File: src/rtl/timer0_peripheral_pkg.sv
// Shared decode, OPTION_REG field positions and prescaler helpers for the TMR0 peripheral.
package timer0_peripheral_pkg;

  localparam int unsigned T0CS_BIT = 5;
  localparam int unsigned T0SE_BIT = 4;
  localparam int unsigned PSA_BIT  = 3;
  localparam int unsigned PS_MSB   = 2;
  localparam int unsigned PS_LSB   = 0;

  localparam logic [7:0] OPTION_RESET = 8'hFF;
  localparam logic [7:0] TMR0_RESET   = 8'h00;

  typedef enum logic [1:0] {
    SEL_NONE,
    SEL_TMR0,
    SEL_OPTION
  } reg_sel_e;

  // Bank bit 8 is a don't-care: TMR0 at 0x001/0x101, OPTION_REG at 0x081/0x181.
  function automatic reg_sel_e decode_reg(input logic [8:0] a);
    reg_sel_e s;
    casez (a)
      9'b?_0000_0001: s = SEL_TMR0;
      9'b?_1000_0001: s = SEL_OPTION;
      default:        s = SEL_NONE;
    endcase
    return s;
  endfunction

  function automatic logic [7:0] prescale_mask(input logic [2:0] ps);
    logic [8:0] span;
    span = 9'd1 << ({1'b0, ps} + 4'd1);
    return 8'(span - 9'd1);
  endfunction

endpackage

File: src/rtl/timer0_peripheral_t0_prescaler.sv
// Free-running 8-bit prescaler; emits cnt_tick once every 2^(ps+1) source ticks unless bypassed.
module t0_prescaler
  import timer0_peripheral_pkg::*;
(
  input  logic       clk,
  input  logic       rst,
  input  logic       src_tick,
  input  logic       clr,
  input  logic       psa,
  input  logic [2:0] ps,
  output logic       cnt_tick
);

  logic [7:0] cnt_q;
  logic [7:0] cnt_d;
  logic [7:0] mask;

  always_comb begin
    mask  = prescale_mask(ps);
    cnt_d = cnt_q;
    if (clr) begin
      cnt_d = '0;
    end else if (src_tick) begin
      cnt_d = cnt_q + 8'd1;
    end
    cnt_tick = src_tick & (psa | ((cnt_q & mask) == mask));
  end

  always_ff @(posedge clk) begin
    if (rst) begin
      cnt_q <= '0;
    end else begin
      cnt_q <= cnt_d;
    end
  end

endmodule

File: src/rtl/timer0_peripheral.sv
// TMR0 / OPTION_REG peripheral: register access, clock-source selection, prescaling,
// post-write count inhibit and the T0IF set strobe.
module timer0_peripheral
  import timer0_peripheral_pkg::*;
#(
  parameter int unsigned SYNC_STAGES   = 2,
  parameter int unsigned INHIBIT_TICKS = 2
) (
  input  logic       clk,
  input  logic       rst,
  input  logic       inc_tick,
  input  logic       t0cki,
  input  logic [8:0] addr,
  input  logic       periph_en,
  input  logic       wr_en,
  input  logic [7:0] data_in,
  output logic [7:0] data_out,
  output logic       hit,
  output logic       t0if_set,
  output logic [7:0] option_reg_val
);

  localparam int unsigned INH_W = (INHIBIT_TICKS < 1) ? 1 : $clog2(INHIBIT_TICKS + 1);
  localparam logic [INH_W-1:0] INH_LOAD = INH_W'(INHIBIT_TICKS);

  logic [7:0]             tmr0_q, tmr0_d;
  logic [7:0]             option_q, option_d;
  logic [INH_W-1:0]       inhibit_q, inhibit_d;
  logic                   t0if_q, t0if_d;
  logic [SYNC_STAGES-1:0] sync_q;
  logic                   edge_q;

  reg_sel_e sel;
  logic     tmr0_wr;
  logic     option_wr;
  logic     pin_rise;
  logic     pin_fall;
  logic     t0cki_edge;
  logic     src_tick;
  logic     pre_clr;
  logic     cnt_tick;
  logic     count_en;

  always_comb begin
    sel = SEL_NONE;
    if (periph_en) begin
      sel = decode_reg(addr);
    end
    hit = (sel != SEL_NONE);
    case (sel)
      SEL_TMR0:   data_out = tmr0_q;
      SEL_OPTION: data_out = option_q;
      default:    data_out = 8'h00;
    endcase
  end

  assign tmr0_wr   = wr_en & (sel == SEL_TMR0);
  assign option_wr = wr_en & (sel == SEL_OPTION);

  // Edge flop trails the last sync stage; the edge is seen SYNC_STAGES+1 clks after the pin moves.
  assign pin_rise   =  sync_q[SYNC_STAGES-1] & ~edge_q;
  assign pin_fall   = ~sync_q[SYNC_STAGES-1] &  edge_q;
  assign t0cki_edge = option_q[T0SE_BIT] ? pin_fall : pin_rise;
  assign src_tick   = option_q[T0CS_BIT] ? t0cki_edge : inc_tick;

  assign pre_clr = tmr0_wr
                 | (option_wr & ((data_in[PSA_BIT] != option_q[PSA_BIT])
                              || (data_in[PS_MSB:PS_LSB] != option_q[PS_MSB:PS_LSB])));

  t0_prescaler u_prescaler (
    .clk      (clk),
    .rst      (rst),
    .src_tick (src_tick),
    .clr      (pre_clr),
    .psa      (option_q[PSA_BIT]),
    .ps       (option_q[PS_MSB:PS_LSB]),
    .cnt_tick (cnt_tick)
  );

  // A TMR0 write takes priority over a coincident count, suppressing both increment and T0IF.
  assign count_en = cnt_tick & (inhibit_q == '0) & ~tmr0_wr;

  always_comb begin
    tmr0_d    = tmr0_q;
    option_d  = option_q;
    inhibit_d = inhibit_q;
    t0if_d    = count_en & (tmr0_q == 8'hFF);

    if (tmr0_wr) begin
      tmr0_d = data_in;
    end else if (count_en) begin
      tmr0_d = tmr0_q + 8'd1;
    end

    if (option_wr) begin
      option_d = data_in;
    end

    if (tmr0_wr) begin
      inhibit_d = INH_LOAD;
    end else if (inc_tick && (inhibit_q != '0)) begin
      inhibit_d = inhibit_q - INH_W'(1);
    end
  end

  always_ff @(posedge clk) begin
    if (rst) begin
      tmr0_q    <= TMR0_RESET;
      option_q  <= OPTION_RESET;
      inhibit_q <= '0;
      t0if_q    <= 1'b0;
      sync_q    <= '0;
      edge_q    <= 1'b0;
    end else begin
      tmr0_q    <= tmr0_d;
      option_q  <= option_d;
      inhibit_q <= inhibit_d;
      t0if_q    <= t0if_d;
      sync_q    <= {sync_q[SYNC_STAGES-2:0], t0cki};
      edge_q    <= sync_q[SYNC_STAGES-1];
    end
  end

  assign t0if_set       = t0if_q;
  assign option_reg_val = option_q;

endmodule

File: config.mk
export PLATFORM = ihp-sg13g2
export DESIGN_NAME = timer0_peripheral
export DESIGN_NICKNAME = d
export VERILOG_FILES = /design/src/rtl/timer0_peripheral_pkg.sv /design/src/rtl/timer0_peripheral_t0_prescaler.sv /design/src/rtl/timer0_peripheral.sv
export SDC_FILE = /design/constraint.sdc
export NUM_CORES = 1
export LEC_CHECK = 0
export ABC_AREA = 0
export BUFFER_PORTS_ARGS = -buffer_cell sg13g2_buf_1
export CAP_MARGIN = 20
export CORE_ASPECT_RATIO = 1.2
export CORE_MARGIN = 35
export CORE_UTILIZATION = 49
export CTS_BUF_LIST = sg13g2_buf_4 sg13g2_buf_8 sg13g2_buf_16
export CTS_CLUSTER_SIZE = 8
export DETAILED_ROUTE_END_ITERATION = 12
export HOLD_SLACK_MARGIN = 0.02
export PLACE_DENSITY = 0.74
export SLEW_MARGIN = 20
export SYNTH_ARGS = -nofsm -noshare
export SYNTH_HDL_FRONTEND = slang
export SYNTH_HIERARCHICAL = 1
export SYNTH_SLANG_ARGS = --single-unit
File: constraint.sdc
create_clock -name clk -period 1.45 [get_ports clk]
set_clock_uncertainty 0.2 [all_clocks]
set_input_delay 0.29 -clock clk [delete_from_list [all_inputs] [get_ports clk]]
set_output_delay 0.29 -clock clk [all_outputs]
set_load 0.03 [all_outputs]
==> results of run 1 <==
==> state kept, by name, indices dropped and copies added, names as in the netlist <==
name and count:
edge_q 1, inhibit_q 2, option_reg_val 8, sync_q 2
t0if_set 1, tmr0_q 8, u_prescaler/cnt_q 8
==> cell families after synthesis <==
| group | after synthesis |
|---|---|
| simple gates | 98 |
| compound gates | 37 |
| flops | 30 |
| xor+xnor | 20 |
| buf+inv | 15 |
| other cells | 2 |
==> cell usage after synthesis (all sizes together) <==
library cell / count
xor2: 9
nor3: 5
nand3: 10
tiehi: 2
nand2: 17
buf: 8
and3: 1
or2: 2
and2: 2
o21ai: 15
a21o: 1
nor2: 28
a221oi: 1
a21oi: 19
nand2b: 6
inv: 7
dfrbpq: 30
and4: 2
nor2b: 19
nand4: 6
xnor2: 11
a22oi: 1
==> worst paths after layout <==
kind | startpoint | endpoint | slack [ns] | cells past startpoint
min | sync_q[0] | sync_q[1] | 0.06 | 1
min reg2reg | sync_q[0] | sync_q[1] | 0.06 | 1
max reg2reg | option_reg_val[2] | tmr0_q[7] | -0.14 | 10
max | option_reg_val[2] | tmr0_q[7] | -0.14 | 10
==> final cells by class <==
| class | instances | area (sq um) |
|---|---|---|
| sequential | 30 | 1477 |
| multi-input combinational | 155 | 1571 |
| inverter | 7 | 38.10 |
| clock inverter | 6 | 32.66 |
| tie | 30 | 217.7 |
| clock buffer | 9 | 130.6 |
| fill | 315 | 1706 |
| timing repair buffer | 87 | 854.6 |
==> report_power, final <==
| group | internal [mW] | switching [mW] | total [mW] |
|---|---|---|---|
| registers | 1.09 | 0.00245 | 1.10 |
| clock network | 0.239 | 0.212 | 0.451 |
| logic | 0.0357 | 0.0506 | 0.0864 |
==> metal layers <==
layer,vias up,wire (um)
Metal5,-,0
Metal4,0,218
Metal3,47,2943
Metal2,698,4138
Metal1,911,-
==> worst max-delay path, stage by stage (launching register included) <==
cell,delay [ns]
dfrbpq_2,0.20
nor2b_1,0.08
o21ai_1,0.09
nand4_1,0.10
a221oi_1,0.18
nand2b_1,0.10
buf_1,0.09
nor3_2,0.11
and3_1,0.16
xnor2_1,0.10
a21oi_1,0.07
==> through the flow <==
step	hold WS [ns]	instances	area, sq um	util
floorplan	0.04636	230	3355	-
global placement	0.04876	302	3901	0.6472
detailed placement	0.05091	302	3901	0.6472
CTS	0.05673	321	4133	0.6857
global route	0.06461	324	4322	0.7170
finish	0.05530	324	4322	0.7170
==> cells in the final DEF, fill, tap and decap left out, types with 10 or more instances in the layout <==
master and n:
nor2_1 16, dfrbpq_1 26, nand2_1 15, a21oi_1 17, xnor2_1 11, nand3_1 10, inv_1 13, buf_8 11
buf_1 68, buf_4 13, nor2_2 12, tiehi 30, o21ai_1 15, nor2b_1 16
==> what timing repair did <==
| item | CTS | global route |
|---|---|---|
| setup buffers | 3 | 4 |
| pin swaps | 9 | 19 |
| endpoints found under the hold margin | 1 | 0 |
| setup endpoints to repair | 19 | 21 |
| cloned | 0 | 0 |
| gates resized for setup | 13 | 28 |
| hold buffers | 1 | 0 |
==> impl_results.md, run 1 <==
- Hold Fails Final Rpt: 0
- Status: complete, but fails checks
- # diodes: 0
- Root Buffer Master: buf_4
- Post-synthesis compound-gate area fraction: 0.1106
- Hold crit path type: reg2reg
- Routability Congestion: 0.5475
- Maxcap violations: 0
- Max_slew headroom: 0.9220
- Reg clk slew, reported paths: 0.04 ns
- Unrepaired setup endpoints after global routing: true
- Grt Metal2 use: 0.1178
- Lkg Pwr: 126.7 nW
- XOR/XNOR Fraction of Synth Area: 0.09270
- Worst Tran Pin Value: 0.1955 ns
- Remaining DRCs: 0
- Antenna violations before repair: 0
- Period utilisation layout: 1.099
- Worst setup SP type: flip-flop
- Vias in the first global route: 1664
- Total congestion overflow: 0
- Total Nets Final: 343
- Post-synth cell types: 31
- Number of max-fanout violations in the final report: 0
- Final Critical Period: 1.593 ns
- DR vias: 1656
- Largest family of logic cells by synthesized area: simple AND/OR/NAND/NOR gates
- Synthesized flop and latch total: 30
- Clock latency on the worst-skew pair: 0.22 ns
- Critical Path Fanout Max: 5
- Post-synthesis mux area share: 0
- Synth top area share: 0.4693
- # port buffers: 39
- Metal4 Use GR: 0
- Initial core utilization: 0.5196
- Mapped Cells: 202
- Pwr dens: 378.0 nW/um^2
- TritonCTS clock tree: built
- VDD IR max: 3.843 mV
- Per-cell routed wire length: 22.53 um
- # Taps: 0
- Top cells by area, synth: dfrbpq_1 (47%), nor2_1 (6.0%), a21oi_1 (5.5%)
- Synth Cell Area: 3132 sq um
- Metal3 Use GR: 0.06782
- Critical path arrival: 1.50 ns
- CTS max path bufs: 2
- Share of cells above drive strength 1: 0.1698
- Required @ worst endpoint: 1.36 ns
- YS warnings: 4
- Cts bufs inserted: 9
- First-pass GRT wire length: 10780 um
- Critical path class: reg2reg
- Largest net degree at the start of global routing: 9
- Antenna viol nets, final: 0
- CORE AREA: 6027 sq um
- Setup ws final: -0.1430 ns
- CP Capture Type: flip-flop
- Pre-antenna DRT Iters: 4
- Peak Freq: 627.7 MHz
- Htree depth: 3
- Dpl hpwl: 5764 um
- Pre-CTS setup slack: -0.1169 ns
- Cell accounting for the most synthesized area: dfrbpq_1
- Syn avg cell area: 15.50 sq um
- Die Span Y: 157.6 um
- Gr usage total: 0.04506
- Die width: 143.0 um
- Violated checks: negative setup slack
- Io pins: 41
- Syn-to-layout area delta: 38.01%
- FP Rows: 22
- Setup TNS: -0.8771 ns
- Sequential element share of the synthesized area: 0.4693
- Fin. max-slew vios: 0
- Routed WL: 7300 um
- Top Usage Layer GRT: Metal2
- Setup violators final: 9
- 1st-iter DRT viols: 109
- Simple-gate portion of the synthesized area: 0.2764
- CTS sink cnt: 30
- Die area: 22530 sq um
- Power, Total: 1.634 mW
- Vias per inst: 5.111
(Power assumes the default switching activity.)
==> run 2: changes to the inputs <==
- clock period: 1.45 -> 1.31 ns (I/O delays scaled with it)
==> impl_results.md, run 2 (same netlist as run 1, synthesis figures left out) <==
- Status: complete, but fails checks
- Violated checks: negative setup slack
- Setup ws final: -0.2575 ns (-0.1145 ns)
- Die width: 143.0 um (unchanged)
- Grt Metal2 use: 0.1333 (+0.01558)
- Gr usage total: 0.04766 (+0.002596)
- Cts bufs inserted: 9 (unchanged)
- Maxcap violations: 0 (unchanged)
- Filler Cells Inserted: 278 (-12%)
- Reg power frac: 0.666 (-0.005)
- Largest net degree at the start of global routing: 9 (unchanged)
- Metal2 Wirelength: 4489 um (+8.5%)
- CTS sink cnt: 30 (unchanged)
- TritonCTS clock tree: built
- Number of max-fanout violations in the final report: 0 (unchanged)
- First-pass GRT wire length: 11380 um (+5.6%)
- Clk pwr share: 0.276 (about the same)
- Pre-antenna DRT Iters: 4 (unchanged)
- Total Nets Final: 353 (+2.9%)
- Commonest non-fill, non-tap cell in the layout: buf_1
- Power, Total: 1.821 mW (+11%)
- Root Buffer Master: buf_4
- Vias in the first global route: 1673 (+0.54%)
- Critical path arrival: 1.46 ns (-0.04 ns)
- Top Usage Layer GRT: Metal2
- Initial core utilization: 0.5196 (unchanged)
- DR vias: 1696 (+2.4%)
- Worst Tran Pin Value: 0.1991 ns (+0.003611 ns)
- Lkg Pwr: 121.0 nW (-4.6%)
- Reg clk slew, reported paths: 0.04 ns (about the same)
- Int Pwr: 1.522 mW (+11%)
- Per-cell routed wire length: 23.17 um (+2.8%)
- Fin cells: 335 (+3.4%)
- VDD IR max: 2.734 mV (-29%)
- 1st-iter DRT viols: 106 (-2.8%)
- WL Metal4: 359 um (+65%)
- Switch Pwr: 0.2989 mW (+13%)
- Setup TNS: -2.762 ns (-1.885 ns)
- Final Critical Period: 1.568 ns (-0.02550 ns)
- Setup violators final: 25 (+16)
- Pwr dens: 398.3 nW/um^2 (+5.4%)
- CTS max path bufs: 2 (unchanged)
- Commonest cells after routing, fill and taps aside: buf_1 (70), tiehi (30), dfrbpq_1 (25), nor2_2 (19), buf_8 (16)
- Metal3 Use GR: 0.06478 (-0.003032)
- Peak Freq: 638.0 MHz (+1.6%)
- Final hold slack: 0.05500 ns (-0.0003009 ns)
- Sequential cell area: 1479 sq um (+0.12%)
- Worst setup SP type: flip-flop
- Hold Fails Final Rpt: 0 (unchanged)
- Metal4 Use GR: 0 (unchanged)
- Area occupied by multi-input gates: 1618 sq um (+3.0%)
- Remaining DRCs: 0 (unchanged)
- CORE AREA: 6027 sq um (unchanged)
- Routed WL: 7762 um (+6.3%)
- # diodes: 0 (unchanged)
- Required @ worst endpoint: 1.21 ns (-0.15 ns)
- Dpl hpwl: 6005 um (+4.2%)
- Antenna viol nets, final: 0 (unchanged)
- Routability Congestion: 0.5291 (-3.4%)
- Placed cell count: 309 (+2.3%)
- Max_slew headroom: 0.9206 (-0.001441)
- # port buffers: 39 (unchanged)
- Vias per inst: 5.063 (-0.95%)
- # Taps: 0 (unchanged)
- Fin. max-slew vios: 0 (unchanged)
- Hold crit path type: reg2reg
- Unrepaired setup endpoints after global routing: true
- Share of cells above drive strength 1: 0.2299 (+0.06010)
- Antenna violations before repair: 0 (unchanged)
- Htree depth: 3 (unchanged)
- Period utilisation layout: 1.197 (+0.09794)
- Critical path class: reg2reg
- Syn-to-layout area delta: 46.00%
- Critical Path Fanout Max: 5 (unchanged)
- Die area: 22530 sq um (unchanged)
- FP Rows: 22 (unchanged)
- Metal3 routed WL: 2913 um (-1.0%)
- Io pins: 41 (unchanged)
- CP Capture Type: flip-flop
- Die Span Y: 157.6 um (unchanged)
- Total congestion overflow: 0 (unchanged)
- Switching share of power: 0.1641 (+0.001831)
- Clock latency on the worst-skew pair: 0.22 ns (about the same)
- Comb pwr share: 0.058 (+0.005)
[run 2: cell count changes in the layout (fill, tap and decap cells not counted), moves of 2 or more]
cell     before  now
nand2_1      15   13
a21oi_2       2    4
buf_1        68   70
nor2_2       12   19
a21oi_1      17   15
nor2_1       16    9
nand2_2       2    4
buf_2         3    6
buf_8        11   16
[run 2: metal layers]
metal,part of all wire,vias up
Metal5,0,-
Metal4,0.046,0
Metal3,0.38,44
Metal2,0.58,728
Metal1,-,924
[run 2: critical path, cell delays in order (launching register included)]
cell,delay (ns)
dfrbpq_2,0.20
nor2b_1,0.08
o21ai_1,0.08
nand4_1,0.10
a221oi_1,0.18
nand2b_1,0.12
nor3_2,0.15
and3_1,0.17
xnor2_1,0.09
a21oi_1,0.08
[run 2: cell type report]
type                    count  share of cell area
multi-input cells         155              0.3540
flip-flops and latches     30              0.3234
repair buffers             97              0.2286
tie cells                  30             0.04762
clock buffers               9             0.02857
inverters                   7            0.009524
clock inverters             7            0.008333
[run 2: final timing paths]
check	from	endpoint	slack, ns	cells after the start
min	sync_q[0]	sync_q[1]	0.06	1
max	option_reg_val[2]	tmr0_q[7]	-0.26	9
max reg2reg	option_reg_val[2]	tmr0_q[7]	-0.26	9
min reg2reg	sync_q[0]	sync_q[1]	0.06	1
[run 2: through the flow]
step / setup slack, ns / instance area, sq um / utilization
global placement: -0.2144 / 4013 / 0.6659
global route: -0.3833 / 4572 / 0.7586
floorplan: -0.2098 / 3424 / -
finish: -0.2575 / 4572 / 0.7586
CTS: -0.2710 / 4456 / 0.7393
detailed placement: -0.2686 / 4013 / 0.6659
[run 2: power by group through the flow]
stage                     Sequential (mW)  Combinational, mW  Clock [mW]
after floorplan                      1.23             0.0570           0
after global placement               1.23             0.0925           0
after detailed placement             1.23             0.0939           0
after CTS                            1.21             0.0982       0.514
after global routing                 1.21              0.115       0.561
final                                1.21              0.105       0.503
[run 2: timing repair]
item,CTS,global route
cloned,0,0
endpoints found under the hold margin,1,0
pin swaps,23,11
hold buffers,1,0
resized for setup,37,18
setup buffers,8,4
endpoints found under the setup margin,26,35
==> run 3: changes to the inputs <==
- CELL_PAD_IN_SITES_DETAIL_PLACEMENT: not set -> 0
- CELL_PAD_IN_SITES_GLOBAL_PLACEMENT: not set -> 1
- CORE_UTILIZATION: 49 -> 39
- PLACE_DENSITY: 0.74 -> 0.75
==> impl_results.md, run 3 (same netlist as run 1, synthesis figures left out) <==
- Remaining DRCs: 0 (unchanged)
- Htree depth: 3 (unchanged)
- Reg-to-reg critical path startpoint: option_reg_val[2]
- VDD IR max: 2.283 mV (-17%)
- First-pass GRT wire length: 11610 um (+2.0%)
- Maxcap violations: 0 (unchanged)
- Critical path arrival: 1.58 ns (+0.12 ns)
- Per-cell routed wire length: 23.36 um (+0.82%)
- 1st-iter DRT viols: 97 (-8.5%)
- Setup ws final: -0.3672 ns (-0.1097 ns)
- Reg clk slew, reported paths: 0.04 ns (about the same)
- Largest net degree at the start of global routing: 9 (unchanged)
- Share of cells above drive strength 1: 0.2216 (-0.008294)
- Hold Fails Final Rpt: 0 (unchanged)
- Crit path largest cell delay: 0.19 ns (about the same)
- Pre-antenna DRT Iters: 4 (unchanged)
- Clk pwr share: 0.277 (about the same)
- Lkg Pwr: 227.8 nW (+88%)
- Routability Congestion: 0.5231 (-1.1%)
- Cts bufs inserted: 9 (unchanged)
- Placed cell count: 309 (unchanged)
- R2r endpoint: tmr0_q[7]
- CP Capture Type: flip-flop
- Die Span Y: 168.2 um (+6.7%)
- Total congestion overflow: 0 (unchanged)
- Dpl hpwl: 6202 um (+3.3%)
- Antenna viol nets, final: 0 (unchanged)
- Antenna violations before repair: 0 (unchanged)
- Die width: 151.8 um (+6.2%)
- Total Nets Final: 354 (+0.28%)
- Violated checks: negative setup slack
- Number of max-fanout violations in the final report: 0 (unchanged)
- Cell family with most CP delay: simple AND/OR/NAND/NOR gates
- CTS max path bufs: 2 (unchanged)
- Root Buffer Master: buf_4
- Power, Total: 1.821 mW (about the same)
- Routed WL: 7802 um (+0.52%)
- Hold crit path type: in2reg
- # Taps: 0 (unchanged)
- Io pins: 41 (unchanged)
- Finished layout cell area: 4520 sq um (-1.2%)
- WP buf/inv: 1 (+1)
- Period utilisation layout: 1.280 (+0.08374)
- Max_slew headroom: 0.9246 (+0.003987)
- Worst reg2reg setup slack: -0.37 ns (-0.11 ns)
- Critical Path Fanout Max: 3 (-2)
- Fin. max-slew vios: 0 (unchanged)
- Switch Pwr: 0.3037 mW (+1.6%)
- Worst Tran Pin Value: 0.1891 ns (-0.009995 ns)
- Worst setup SP type: flip-flop
- Syn-to-layout area delta: 44.32%
- Commonest cells after routing, fill and taps aside: buf_1 (72), tiehi (30), dfrbpq_1 (26), nor2_2 (20), buf_8 (16)
- Peak Freq: 596.2 MHz (-6.5%)
- Commonest non-fill, non-tap cell in the layout: buf_1
- Setup TNS: -3.349 ns (-0.5875 ns)
- Final Critical Period: 1.677 ns (+0.1097 ns)
- Reg power frac: 0.666 (about the same)
- Hold Path Stages: 3 (+2)
- R2R depth: 10 (+1)
- Die area: 25530 sq um (+13%)
- Int Pwr: 1.517 mW (-0.32%)
- Required @ worst endpoint: 1.22 ns (about the same)
- Critical-path cell list: buf_1 -> a21oi_2 -> or2_1 -> nand4_1 -> a221oi_1 -> nand2b_1 -> nor3_2 -> and3_1 -> xnor2_1 -> a21oi_2
- Post-DP Area: 4010 sq um (about the same)
- Worst Setup EP: tmr0_q[7]
- Vias in the first global route: 1735 (+3.7%)
- Status: complete, but fails checks
- Unrepaired setup endpoints after global routing: true
- Vias per inst: 5.069 (+0.12%)
- Pwr dens: 403.0 nW/um^2 (+1.2%)
- Gr usage total: 0.04150 (-0.006155)
- Initial core utilization: 0.4061 (-0.1134)
- Clock latency on the worst-skew pair: 0.23 ns (about the same)
- Slowest cell on the critical path: dfrbpq_2
- DR vias: 1693 (-0.18%)
- CTS sink cnt: 30 (unchanged)
- CP Launch Point: option_reg_val[2]
- TritonCTS clock tree: built
- Crit path top cell by count: a21oi_2
- # diodes: 0 (unchanged)
- CORE AREA: 7711 sq um (+28%)
- Setup violators final: 24 (-4.0%)
- Critical path class: reg2reg
- Comb pwr share: 0.057 (about the same)
- Fin cells: 334 (-0.30%)
- FP Rows: 25 (+14%)
- Worst path depth: 10 (+1)
- # port buffers: 39 (unchanged)
- Switching share of power: 0.1667 (+0.002609)
run 3: metal layers:
layer,wire length [um],share of wire,track usage
Metal2,4518,0.58,0.1106
Metal5,0,0,0
Metal4,133,0.017,0
Metal3,3150,0.40,0.06101
run 3: worst register-to-register path, delay by kind of cell, from the launching register on:
| family | cells | stage delay (ns) |
|---|---|---|
| buffers and inverters | 1 | 0.07 |
| xor gates and xnor gates | 1 | 0.10 |
| and+or+nand+nor | 5 | 0.69 |
| DFF | 1 | 0.19 |
| AOI/OAI and AO/OA | 3 | 0.32 |
run 3: repair_timing:
action                     in CTS  in global routing
pin swaps                      23                 21
hold buffers                    1                  0
hold endpoints to repair        1                  0
setup buffers                   4                  9
gates resized for setup        40                 11
setup endpoints to repair      23                 27
run 3: final cells by class:
cell class	count	area, sq um
inverters	7	43.55
fillers	422	3192
flip-flops and latches	30	1477
clock inverters	5	27.22
clock buffers	9	130.6
tie cells	30	217.7
multi-input cells	155	1615
repair buffers	98	1009
run 3: power groups by stage:
| stage | clock network (mW) | logic [mW] | registers [mW] |
|---|---|---|---|
| after detailed placement | 0 | 0.0950 | 1.23 |
| after global placement | 0 | 0.0945 | 1.23 |
| final | 0.504 | 0.104 | 1.21 |
| after CTS | 0.521 | 0.0998 | 1.21 |
| after global routing | 0.564 | 0.115 | 1.21 |
| after floorplan | 0 | 0.0570 | 1.23 |
run 3: how the worst min path moves through the flow:
stage                             end  startpoint  slack, ns
floorplan                   sync_q[1]   sync_q[0]       0.05
global placement            sync_q[1]   sync_q[0]       0.05
detailed placement          sync_q[1]   sync_q[0]       0.06
CTS                 option_reg_val[5]  data_in[5]       0.04
global route        option_reg_val[5]  data_in[5]       0.06
finish              option_reg_val[5]  data_in[5]       0.06
run 3: through the flow:
step                hold slack [ns]  setup slack [ns]    util
floorplan                   0.04636           -0.2098       -
global placement            0.05259           -0.2532  0.5200
detailed placement          0.05508           -0.3416  0.5200
CTS                         0.04333           -0.3181  0.5753
global route                0.05537           -0.4996  0.5861
finish                      0.05937           -0.3672  0.5861
